==> config.mk <==
export PLATFORM = asap7
export DESIGN_NAME = rpi_status_serializer
export DESIGN_NICKNAME = d
export VERILOG_FILES = /design/src/rtl/serializer_pkg.sv /design/src/rtl/sync_edge_detect.sv /design/src/rtl/rpi_status_serializer.sv
export SDC_FILE = /design/constraint.sdc
export NUM_CORES = 1
export LEC_CHECK = 0
export BUFFER_PORTS_ARGS = -buffer_cell BUFx2_ASAP7_75t_R
export CORE_MARGIN = 1
export CORE_UTILIZATION = 30
export CORNER = WC
export DETAILED_ROUTE_END_ITERATION = 16
export SYNTH_ARGS = -nofsm -noshare
export SYNTH_HDL_FRONTEND = slang
export SYNTH_SLANG_ARGS = --single-unit
export TNS_END_PERCENT = 50
==> constraint.sdc <==
# times in ps, capacitances in fF
create_clock -name clk -period 430 [get_ports clk]
set_clock_uncertainty 10 [all_clocks]
set_input_delay 43 -clock clk [delete_from_list [all_inputs] [get_ports clk]]
set_output_delay 43 -clock clk [all_outputs]
set_load 10 [all_outputs]
==> src/rtl/serializer_pkg.sv <==
// Shared types and constants for the RPi status serializer.
// Build option: define SERIALIZER_PARITY_EN to append one even-parity bit
// after the status words of every frame.
package serializer_pkg;

  // sdo level once a non-wrapping frame has been fully shifted out
  localparam bit          IDLE_LEVEL_DEFAULT = 1'b0;

  // Fewest synchroniser flops accepted for an asynchronous RPi pin
  localparam int unsigned MIN_SYNC_STAGES    = 2;

`ifdef SERIALIZER_PARITY_EN
  localparam int unsigned PARITY_BITS = 1;
`else
  localparam int unsigned PARITY_BITS = 0;
`endif

  // Frame controller states
  typedef enum logic [1:0] {
    SER_IDLE  = 2'd0,  // no live frame (after reset or after exhaustion)
    SER_LATCH = 2'd1,  // RPi holds latch, snapshot tracks data_in
    SER_SHIFT = 2'd2   // frame live, sclk rising edges advance the index
  } ser_state_e;

  // Bits per frame, including the optional parity bit
  function automatic int unsigned total_bits(input int unsigned word_w,
                                             input int unsigned num_words);
    return word_w * num_words + PARITY_BITS;
  endfunction

  // Index width able to hold 0..total inclusive
  function automatic int unsigned index_width(input int unsigned total);
    return $clog2(total + 1);
  endfunction

endpackage

==> src/rtl/sync_edge_detect.sv <==
// Synchroniser for one asynchronous input plus rising-edge detect.
// Ports:
//   clk, reset : system clock, synchronous active-high reset
//   async_i    : asynchronous input pin
//   level_o    : synchronised level (last synchroniser flop)
//   rise_c     : combinational one-cycle pulse on a synchronised 0->1 edge
module sync_edge_detect #(
  parameter int unsigned STAGES = 2
) (
  input  logic clk,
  input  logic reset,
  input  logic async_i,
  output logic level_o,
  output logic rise_c
);

  logic [STAGES-1:0] sync_q;
  logic              prev_q;

  // Shift chain and one-cycle-delayed copy for edge detection
  always_ff @(posedge clk) begin
    if (reset) begin
      sync_q <= '0;
      prev_q <= 1'b0;
    end else begin
      sync_q <= {sync_q[STAGES-2:0], async_i};
      prev_q <= sync_q[STAGES-1];
    end
  end

  assign level_o = sync_q[STAGES-1];
  assign rise_c  = sync_q[STAGES-1] & ~prev_q;

endmodule

==> src/rtl/rpi_status_serializer.sv <==
// Serial status link from FPGA to Raspberry Pi. While the RPi holds latch
// high the status vector is snapshotted every cycle; after latch release
// each RPi sclk rising edge advances one bit, presented on sdo.
// Build option: SERIALIZER_PARITY_EN appends an even-parity bit over the
// snapshot, computed when the snapshot is taken.
// Ports:
//   clk, reset  : system clock, synchronous active-high reset
//   data_in     : status words, word k = data_in[k*WORD_W +: WORD_W]
//   latch_async : RPi frame latch (level, asynchronous)
//   sclk_async  : RPi shift clock (asynchronous, rising edge advances)
//   sdo         : serial data to RPi (registered)
//   bit_index   : current bit position, holds TOTAL once exhausted
//   frame_done  : one-cycle pulse when the last bit is consumed
//   active      : high from latch release until the frame is exhausted
module rpi_status_serializer
  import serializer_pkg::*;
#(
  parameter  int unsigned WORD_W      = 16,
  parameter  int unsigned NUM_WORDS   = 1,
  parameter  bit          LSB_FIRST   = 1'b1,
  parameter  bit          WRAP        = 1'b0,
  parameter  bit          IDLE_LEVEL  = IDLE_LEVEL_DEFAULT,
  parameter  int unsigned SYNC_STAGES = 2,
  localparam int unsigned DATA_BITS   = WORD_W * NUM_WORDS,
  localparam int unsigned TOTAL       = total_bits(WORD_W, NUM_WORDS),
  localparam int unsigned IDX_W       = index_width(TOTAL)
) (
  input  logic                 clk,
  input  logic                 reset,
  input  logic [DATA_BITS-1:0] data_in,
  input  logic                 latch_async,
  input  logic                 sclk_async,
  output logic                 sdo,
  output logic [IDX_W-1:0]     bit_index,
  output logic                 frame_done,
  output logic                 active
);

  localparam int unsigned STAGES =
    (SYNC_STAGES < MIN_SYNC_STAGES) ? MIN_SYNC_STAGES : SYNC_STAGES;

  logic latch_s;
  logic sclk_rise;
  logic unused_latch_rise;
  logic unused_sclk_level;

  ser_state_e state_q, state_d;

  logic [DATA_BITS-1:0] snap_q, snap_d;
  logic [DATA_BITS-1:0] frame_bits;
  logic [IDX_W-1:0]     bit_index_q, bit_index_d;
  logic                 frame_done_q, frame_done_d;
  logic                 active_q, active_d;
  logic                 sdo_q, sdo_d;
  logic                 last_bit;
  logic                 shift_step;

  // Asynchronous RPi pins into the clk domain
  sync_edge_detect #(.STAGES(STAGES)) u_latch_sync (
    .clk     (clk),
    .reset   (reset),
    .async_i (latch_async),
    .level_o (latch_s),
    .rise_c  (unused_latch_rise)
  );

  sync_edge_detect #(.STAGES(STAGES)) u_sclk_sync (
    .clk     (clk),
    .reset   (reset),
    .async_i (sclk_async),
    .level_o (unused_sclk_level),
    .rise_c  (sclk_rise)
  );

  assign last_bit = (bit_index_q == IDX_W'(TOTAL - 1));

  // Frame controller state register
  always_ff @(posedge clk) begin
    if (reset) begin
      state_q <= SER_IDLE;
    end else begin
      state_q <= state_d;
    end
  end

  // Frame controller next state; latch overrides everything, including
  // an sclk edge seen on the same cycle
  always_comb begin
    state_d = state_q;
    if (latch_s) begin
      state_d = SER_LATCH;
    end else begin
      case (state_q)
        SER_LATCH: state_d = SER_SHIFT;
        SER_SHIFT: begin
          if (sclk_rise && last_bit && !WRAP) begin
            state_d = SER_IDLE;
          end
        end
        default:   state_d = state_q;
      endcase
    end
  end

  // Frame controller outputs: datapath next values
  always_comb begin
    snap_d       = snap_q;
    bit_index_d  = bit_index_q;
    shift_step   = 1'b0;
    frame_done_d = 1'b0;
    active_d     = (state_d == SER_SHIFT);
    if (latch_s) begin
      snap_d      = data_in;
      bit_index_d = '0;
    end else if (state_q == SER_SHIFT && sclk_rise) begin
      shift_step   = 1'b1;
      frame_done_d = last_bit;
      if (last_bit && WRAP) begin
        bit_index_d = '0;
      end else begin
        bit_index_d = bit_index_q + IDX_W'(1);
      end
    end
  end

  // Snapshot reordered into transmit order: word 0 first, bit order per word
  for (genvar w = 0; w < NUM_WORDS; w++) begin : g_word
    for (genvar j = 0; j < WORD_W; j++) begin : g_bit
      if (LSB_FIRST) begin : g_lsb
        assign frame_bits[w*WORD_W + j] = snap_q[w*WORD_W + j];
      end else begin : g_msb
        assign frame_bits[w*WORD_W + j] = snap_q[w*WORD_W + (WORD_W - 1 - j)];
      end
    end
  end

`ifdef SERIALIZER_PARITY_EN
  logic parity_q, parity_d;

  // Parity follows the snapshot so it always describes the frozen frame
  assign parity_d = latch_s ? (^data_in) : parity_q;

  always_ff @(posedge clk) begin
    if (reset) begin
      parity_q <= 1'b0;
    end else begin
      parity_q <= parity_d;
    end
  end
`endif

  // Bit selection for the current index; out-of-frame positions idle
  always_comb begin
    sdo_d = IDLE_LEVEL;
    for (int unsigned i = 0; i < DATA_BITS; i++) begin
      if (bit_index_q == IDX_W'(i)) begin
        sdo_d = frame_bits[i];
      end
    end
`ifdef SERIALIZER_PARITY_EN
    if (last_bit) begin
      sdo_d = parity_q;
    end
`endif
  end

  // Datapath registers
  always_ff @(posedge clk) begin
    if (reset) begin
      snap_q       <= '0;
      bit_index_q  <= '0;
      frame_done_q <= 1'b0;
      active_q     <= 1'b0;
      sdo_q        <= 1'b0;
    end else begin
      snap_q       <= snap_d;
      bit_index_q  <= bit_index_d;
      frame_done_q <= frame_done_d;
      active_q     <= active_d;
      sdo_q        <= sdo_d;
    end
  end

  assign sdo        = sdo_q;
  assign bit_index  = bit_index_q;
  assign frame_done = frame_done_q;
  assign active     = active_q;

endmodule

==> results.json, run 1 <==
{
  "grt_pass1_vias": 1287,
  "syn_inst": 160,
  "post-route-util": 0.371,
  "leakagePower_nw": 301,
  "vias": 1329,
  "clock_latency_ps": 74,
  "synth_simple_gate_area_frac": 0.222,
  "antenna_cells": 0,
  "fin_cells": 252,
  "synthTopCellsByArea": "DFFHQNx1, OA211x2, BUFx2",
  "routed_via_density": 5.27,
  "io_pins": 28,
  "dp_hpwl_um": 232,
  "startpoint_type": "flop",
  "end_kind": "output pin",
  "cts_hold_buf": 11,
  "synth-xor-area-share": 0.0161,
  "p_per_area_mw_per_mm2": 5050,
  "fin_crit_ps": 402,
  "post-place-cells": 225,
  "wl_um": 315,
  "port_buffers": 27,
  "drv_slew": 0,
  "dieHeight_um": 10.3,
  "yosys.cell_types.count": 24,
  "grt_max_degree": 27,
  "grt_setup_unrepaired": "no",
  "timing.fmax_ghz": 2.49,
  "cts_tree": "done",
  "drt-initial-drc-count": 9,
  "ant_nets": 0,
  "cp_data_required_time_ps": 377,
  "die_w_um": 10.3,
  "post-cts-setup-buffers": 0,
  "routedWlPerCell_um": 1.25,
  "cts_sinks": 31,
  "vdd_ir_drop_max_v": 0.000904,
  "grt_pass1_wl_um": 541,
  "die_area_sq_um": 107,
  "synth_area_sq_um": 20.8,
  "cts_max_path_buffers": 2,
  "setup_tns_ps": 0,
  "yosys.area.top_type_share": 0.435,
  "synth-warning-count": 1,
  "grt_usage": 0.0391,
  "hold_viol": 0,
  "syn2layout_area_growth_pct": 19.7,
  "grt_overflow": 0,
  "fin_crit_sh": 0.936,
  "drc_errors": 0,
  "initial_utilization": 0.310,
  "cts-buffers-inserted": 5,
  "core_sq_um": 66.9,
  "cts_resized": 0,
  "synth_comb_area_leader": "simple AND/OR/NAND/NOR gates",
  "drive_gt1_frac": 0.495,
  "min_path_type": "in -> reg",
  "status": "completed",
  "synthAdderAreaFrac": 0,
  "maxCapViolations": 0,
  "cp_max_fo": 14,
  "worst_slew_pin_slew_ps": 90.8,
  "gp_congestion": 0.495,
  "synth_nets": 180,
  "ys_seq_area_frac": 0.435,
  "crit_type": "reg -> out",
  "ys_ff_latch": 31,
  "setup-violations-final": 0,
  "clkTransAtPathRegs_ps": 46,
  "fp-row-count": 30,
  "syn_area_per_cell_sq_um": 0.130,
  "synth_top_area_cell": "DFFHQNx1",
  "fillCellCount": 357,
  "cts-htree-levels": 2,
  "clockRootBuffer": "BUFx2",
  "drt_first_pass_iters": 2,
  "nets": 211,
  "whs_ps": 8.90,
  "relSlewSlack": 0.716,
  "synth_compound_area_frac": 0.192,
  "worst_ep_arrival_time_ps": 349
}
## area by class of cell
type                    count  area, sq um  share of cell area
flip-flops and latches     31         9.05               0.364
multi-input cells          85         8.92               0.359
clock buffers               8        0.671              0.0270
repair buffers             49         3.62               0.145
inverters                  19        0.846              0.0340
well taps                  60         1.75              0.0704
## logic make-up (layout without fill, tap and decap cells)
logic type,after synthesis,after routing
simple gates,51,51
buf+inv,44,76
compound gates,32,32
flops,31,31
xor+xnor,2,2
## cell usage after synthesis (all sizes together)
cell type,count
BUF,25
AND4,1
DFFHQN,31
OA211,19
AO21,5
AOI221,2
OA21,1
AO31,1
OR5,3
OR4,2
AO22,1
AND3,4
OAI21,2
INV,19
NOR2,5
OA31,1
XNOR2,2
OR3,5
NAND2,19
AND2,12
## placed cells by master, fill, tap and decap left out, types with 2 or more instances in the layout
cell	instances
BUFx2	54
AND2x2	12
BUFx4f	2
INVx1	18
DFFHQNx1	30
OAI21x1	2
OR5x1	3
NOR2x1	5
OR3x1	5
AND3x1	3
OA211x2	19
OR4x1	2
AO21x1	5
AOI221x1	2
NAND2x1	19
## flip-flops by register name, indices dropped and copies added (netlist names)
| name | count |
|---|---|
| u_sclk_sync.prev_q | 1 |
| u_sclk_sync.sync_q | 2 |
| active | 1 |
| frame_bits | 16 |
| bit_index | 5 |
| sdo | 1 |
| u_latch_sync.sync_q | 2 |
| state_q | 2 |
| frame_done | 1 |
## metrics by stage
stage	power (mW)	worst slack, ps	cell area [sq um]
final	0.126	27.6	24.9
after global routing	0.130	9.98	24.9
after CTS	0.126	23.0	24.3
after global placement	0.0866	73.7	22.8
after detailed placement	0.0867	68.1	22.8
after floorplan	0.0855	35.7	20.8
## worst max-delay path, stage by stage, from the launching register on
cell	delay (ps)
DFFHQNx1	87
BUFx2	61
INVx1	52
BUFx2	74
## path summary, 6_finish.rpt
path	startpoint	end	slack, ps	cells after the start
max	bit_index[1]	bit_index[1]	28	3
min	sclk_async	u_sclk_sync.sync_q[0]	9	3
min reg2reg	u_sclk_sync.sync_q[0]	u_sclk_sync.sync_q[1]	55	1
max reg2reg	bit_index[2]	frame_done	67	4
## routing by layer
layer,routed length (um),up-vias,part of all wire,global-route usage
M1,-,579,-,-
M2,135,686,0.43,0.0838
M3,137,43,0.43,0.0674
M4,25,21,0.079,0.0225
M5,17,0,0.054,0.0195
M6,0,0,0,0
M7,0,-,0,0
## power by group
group          internal (mW)  switching (mW)  leakage [nW]  total, mW
Sequential            0.0699         0.00187          82.3     0.0719
Clock                 0.0176          0.0221          9.43     0.0397
Combinational        0.00844         0.00550           209     0.0141
No activity file was read; power rests on OpenSTA's default activity.
==> run 2: changes to the inputs <==
PLACE_DENSITY = 0.59   (was unset)
==> results.json, run 2 (synthesis results as in run 1) <==
{
  "status": "completed",
  "reg2reg_setup_slack_ps": 65,
  "seq_area_sq_um": 9.05,
  "grt_max_degree": 22,
  "post-cts-setup-buffers": 0,
  "wl_um": 315,
  "crit_type": "reg -> out",
  "fillCellCount": 336,
  "wl_m4_um": 27,
  "nets": 211,
  "rr_endpoint": "frame_done",
  "whs_ps": 7.42,
  "cp_max_fo": 14,
  "port_buffers": 27,
  "vias": 1316,
  "m3_length_um": 140,
  "maxCapViolations": 0,
  "worst_ep_arrival_time_ps": 350,
  "clkTransAtPathRegs_ps": 46,
  "design_area_sq_um": 24.9,
  "fin_ws_ps": 26.6,
  "cts_max_path_buffers": 2,
  "clock_latency_ps": 75,
  "multi_input_area_sq_um": 8.92,
  "wl_m2_um": 130,
  "drive_gt1_frac": 0.495,
  "drt-initial-drc-count": 25,
  "pre_cts_slack_ps": 67.3,
  "end_kind": "output pin",
  "drv_slew": 0,
  "cp_data_required_time_ps": 377,
  "routedWlPerCell_um": 1.25,
  "fin_crit_sh": 0.938,
  "ff2ff_path_depth": 4,
  "whs_path_depth": 3,
  "hold_viol": 0,
  "holdPathEnd": "u_sclk_sync.sync_q[0]",
  "antenna_cells": 0,
  "grt_usage": 0.0398,
  "ant_nets": 0,
  "worst_slew_pin_slew_ps": 102,
  "initial_utilization": 0.310,
  "dieHeight_um": 10.3,
  "grt_pass1_wl_um": 545,
  "routed_via_density": 5.22,
  "p_per_area_mw_per_mm2": 5050,
  "drc_errors": 0,
  "largest_reg_flops": 16,
  "grt_setup_unrepaired": "no",
  "cts-htree-levels": 2,
  "fp-row-count": 30,
  "cts_tree": "done",
  "io_pins": 28,
  "cts-buffers-inserted": 5,
  "dp_hpwl_um": 236,
  "min_path_type": "in -> reg",
  "final_common_cell": "BUFx2",
  "grt_pass1_vias": 1249,
  "setup_tns_ps": 0,
  "timing.rr.start": "bit_index[2]",
  "die_area_sq_um": 107,
  "vdd_ir_drop_max_v": 0.000884,
  "timing.fmax_ghz": 2.48,
  "setup-violations-final": 0,
  "startpoint_type": "flop",
  "die_w_um": 10.3,
  "leakagePower_nw": 302,
  "relSlewSlack": 0.681,
  "fin_crit_ps": 403,
  "dpl_cell_area_sq_um": 22.8,
  "grt_overflow": 0,
  "layout_common_cells": "BUFx2, DFFHQNx1, NAND2x1, OA211x2, INVx1",
  "core_sq_um": 66.9,
  "drt_first_pass_iters": 3,
  "gp_congestion": 0.493,
  "syn2layout_area_growth_pct": 19.8,
  "clockRootBuffer": "BUFx2",
  "cts_sinks": 31,
  "hold_path_startpoint": "sclk_async"
}
## run 2: cell count changes in the layout (fill, tap and decap cells not counted)
cell,delta
BUFx5,-1
BUFx6f,+1
## run 2: power breakdown
part	total, mW	switching [mW]	leakage (nW)	internal (mW)
sequential	0.0720	0.00199	82.3	0.0699
combinational	0.0141	0.00539	211	0.00847
clock	0.0397	0.0222	9.43	0.0176
## run 2: critical path, stage by stage, from the launching register on
cell and delay, ps:
DFFHQNx1 87, BUFx2 60, INVx1 51, BUFx2 74
## run 2: worst max-delay path by stage
stage | start | to | slack (ps)
floorplan | bit_index[1] | sdo | 36
detailed placement | bit_index[2] | frame_done | 67
CTS | bit_index[1] | bit_index[1] | 20
finish | bit_index[1] | bit_index[1] | 27
global placement | bit_index[2] | frame_done | 73
global route | bit_index[1] | bit_index[1] | 5
## run 2: what timing repair did
action                    CTS  global route
hold endpoints to repair   15             7
gates resized for setup     0             0
hold buffers               12             7
## run 2: metrics by stage
step	util	total power [mW]	cells
floorplan	-	0.0855	160
global placement	0.341	0.0867	225
detailed placement	0.341	0.0868	225
CTS	0.364	0.126	245
global route	0.372	0.130	252
finish	0.372	0.126	252
## run 2: layout make-up
type,instances,share of cell area
Multi-Input combinational cell,85,0.359
Timing Repair Buffer,49,0.146
Clock buffer,8,0.0269
Sequential cell,31,0.364
Inverter,19,0.0340
Tap cell,60,0.0703
## run 2: routing by layer
layer,vias to the layer above,track usage,share of wire
M1,578,-,-
M2,669,0.0818,0.41
M3,50,0.0703,0.44
M4,19,0.0273,0.086
M5,0,0.0167,0.054
M6,0,0,0
M7,-,0,0
==> run 3: changes to the inputs <==
HOLD_SLACK_MARGIN = 2.0   (was unset)
clock period = 510 ps   (was 430 ps; I/O delays follow)
==> results.json, run 3 (synthesis results as in run 1) <==
{
  "holdPathEnd": "frame_bits[2]",
  "wl_um": 322,
  "gp_congestion": 0.488,
  "fin_crit_sh": 0.808,
  "post-route-util": 0.368,
  "fin_ws_ps": 97.8,
  "io_pins": 28,
  "vias": 1332,
  "drive_gt1_frac": 0.484,
  "nets": 207,
  "routedWlPerCell_um": 1.30,
  "fin_crit_ps": 412,
  "drv_slew": 0,
  "whs_path_depth": 2,
  "reg2reg_setup_slack_ps": 114,
  "routed_via_density": 5.37,
  "crit_family": "buffers and inverters",
  "fillCellCount": 342,
  "cts_max_path_buffers": 2,
  "dieHeight_um": 10.3,
  "clkTransAtPathRegs_ps": 44,
  "drc_errors": 0,
  "grt_usage": 0.0408,
  "antenna_cells": 0,
  "setup-violations-final": 0,
  "grt_max_degree": 23,
  "worst_path_largest_cell_delay_ps": 87,
  "timing.fmax_ghz": 2.43,
  "cp_data_required_time_ps": 449,
  "cp_max_fo": 14,
  "cpMostUsedCell": "BUFx2",
  "ant_nets": 0,
  "end_kind": "output pin",
  "initial_utilization": 0.310,
  "setup_tns_ps": 0,
  "dp_hpwl_um": 237,
  "hold_path_startpoint": "data_in[2]",
  "relSlewSlack": 0.648,
  "final_common_cell": "BUFx2",
  "timing.rr.start": "bit_index[0]",
  "rr_endpoint": "frame_done",
  "grt_pass1_wl_um": 555,
  "crit_type": "reg -> out",
  "die_area_sq_um": 107,
  "status": "completed",
  "startpoint_type": "flop",
  "largest_reg_flops": 16,
  "p_int_uw": 84.2,
  "pre_cts_slack_ps": 122,
  "cts-buffers-inserted": 5,
  "seqPwrFrac": 0.554,
  "cts_sinks": 31,
  "cp_num_buf_inv": 3,
  "layout_common_cells": "BUFx2, DFFHQNx1, NAND2x1, OA211x2, INVx1",
  "die_w_um": 10.3,
  "leakagePower_nw": 298,
  "ff2ff_path_depth": 4,
  "drt_first_pass_iters": 2,
  "port_buffers": 27,
  "cts_tree": "done",
  "p_per_area_mw_per_mm2": 4450,
  "grt_setup_unrepaired": "no",
  "core_sq_um": 66.9,
  "clkPwrFrac": 0.341,
  "syn2layout_area_growth_pct": 18.5,
  "worst_ep_arrival_time_ps": 351,
  "cp_slowest_cell": "DFFHQNx1",
  "min_path_type": "in -> reg",
  "switching_power_uw": 25.0,
  "post-cts-setup-buffers": 0,
  "worst_slew_pin_slew_ps": 113,
  "drt-initial-drc-count": 14,
  "clock_latency_ps": 77,
  "grt_overflow": 0,
  "hold_viol": 0,
  "vdd_ir_drop_max_v": 0.000853,
  "switching_share": 0.228,
  "cts-htree-levels": 2,
  "clockRootBuffer": "BUFx2",
  "combPwrFrac": 0.105,
  "fp-row-count": 30,
  "crit_chain": "BUFx2 -> INVx1 -> BUFx2",
  "maxCapViolations": 0,
  "grt_pass1_vias": 1308
}
run 3: worst register-to-register path: cells and delay by family, from the launching register on:
family / cells / stage delay [ps]
flip-flops: 1 / 127
buffers and inverters: 1 / 24
AND/OR/NAND/NOR: 3 / 213
run 3: layer usage:
metal | GRT usage | vias to the layer above | wire (um)
M7 | 0 | - | 0
M6 | 0 | 0 | 0
M5 | 0.0261 | 0 | 21
M4 | 0.0251 | 21 | 26
M3 | 0.0660 | 50 | 138
M2 | 0.0860 | 692 | 137
M1 | - | 569 | -
run 3: worst max path at each step:
stage | start | end | slack, ps | cells past startpoint
2_1_floorplan | bit_index[1] | sdo | 116 | 5
3_3_place_gp | bit_index[0] | frame_done | 126 | 4
3_5_place_dp | bit_index[0] | frame_done | 122 | 4
4_1_cts | bit_index[1] | bit_index[1] | 91 | 3
5_1_grt | bit_index[1] | bit_index[1] | 73 | 3
6_report | bit_index[1] | bit_index[1] | 98 | 3
run 3: area by class of cell:
class                      instances  area [sq um]  area share
clock buffer                       8         0.758      0.0308
inverter                          19         0.846      0.0343
multi-input combinational         85          8.92       0.362
sequential                        31          9.05       0.368
tap                               60          1.75      0.0710
timing repair buffer              45          3.30       0.134
run 3: per-stage QoR:
step                      total power [mW]  cells  hold WS, ps  cell area (sq um)
after floorplan                     0.0721    160         50.6               20.8
after global placement              0.0731    224         62.2               22.7
after global routing                 0.113    248         4.46               24.6
final                                0.109    248         10.7               24.6
after CTS                            0.110    240         2.04               24.0
after detailed placement            0.0731    224         62.8               22.7
run 3: repair_timing:
item,in CTS,in global routing
setup endpoints to repair,0,0
gates resized for setup,0,0
hold endpoints to repair,11,8
hold buffers,8,8
run 3: power groups by stage:
stage | clock, mW | combinational (mW) | sequential [mW]
floorplan | 0 | 0.00955 | 0.0626
global placement | 0 | 0.00998 | 0.0631
detailed placement | 0 | 0.00998 | 0.0631
CTS | 0.0380 | 0.0108 | 0.0607
global route | 0.0400 | 0.0122 | 0.0609
finish | 0.0373 | 0.0115 | 0.0607
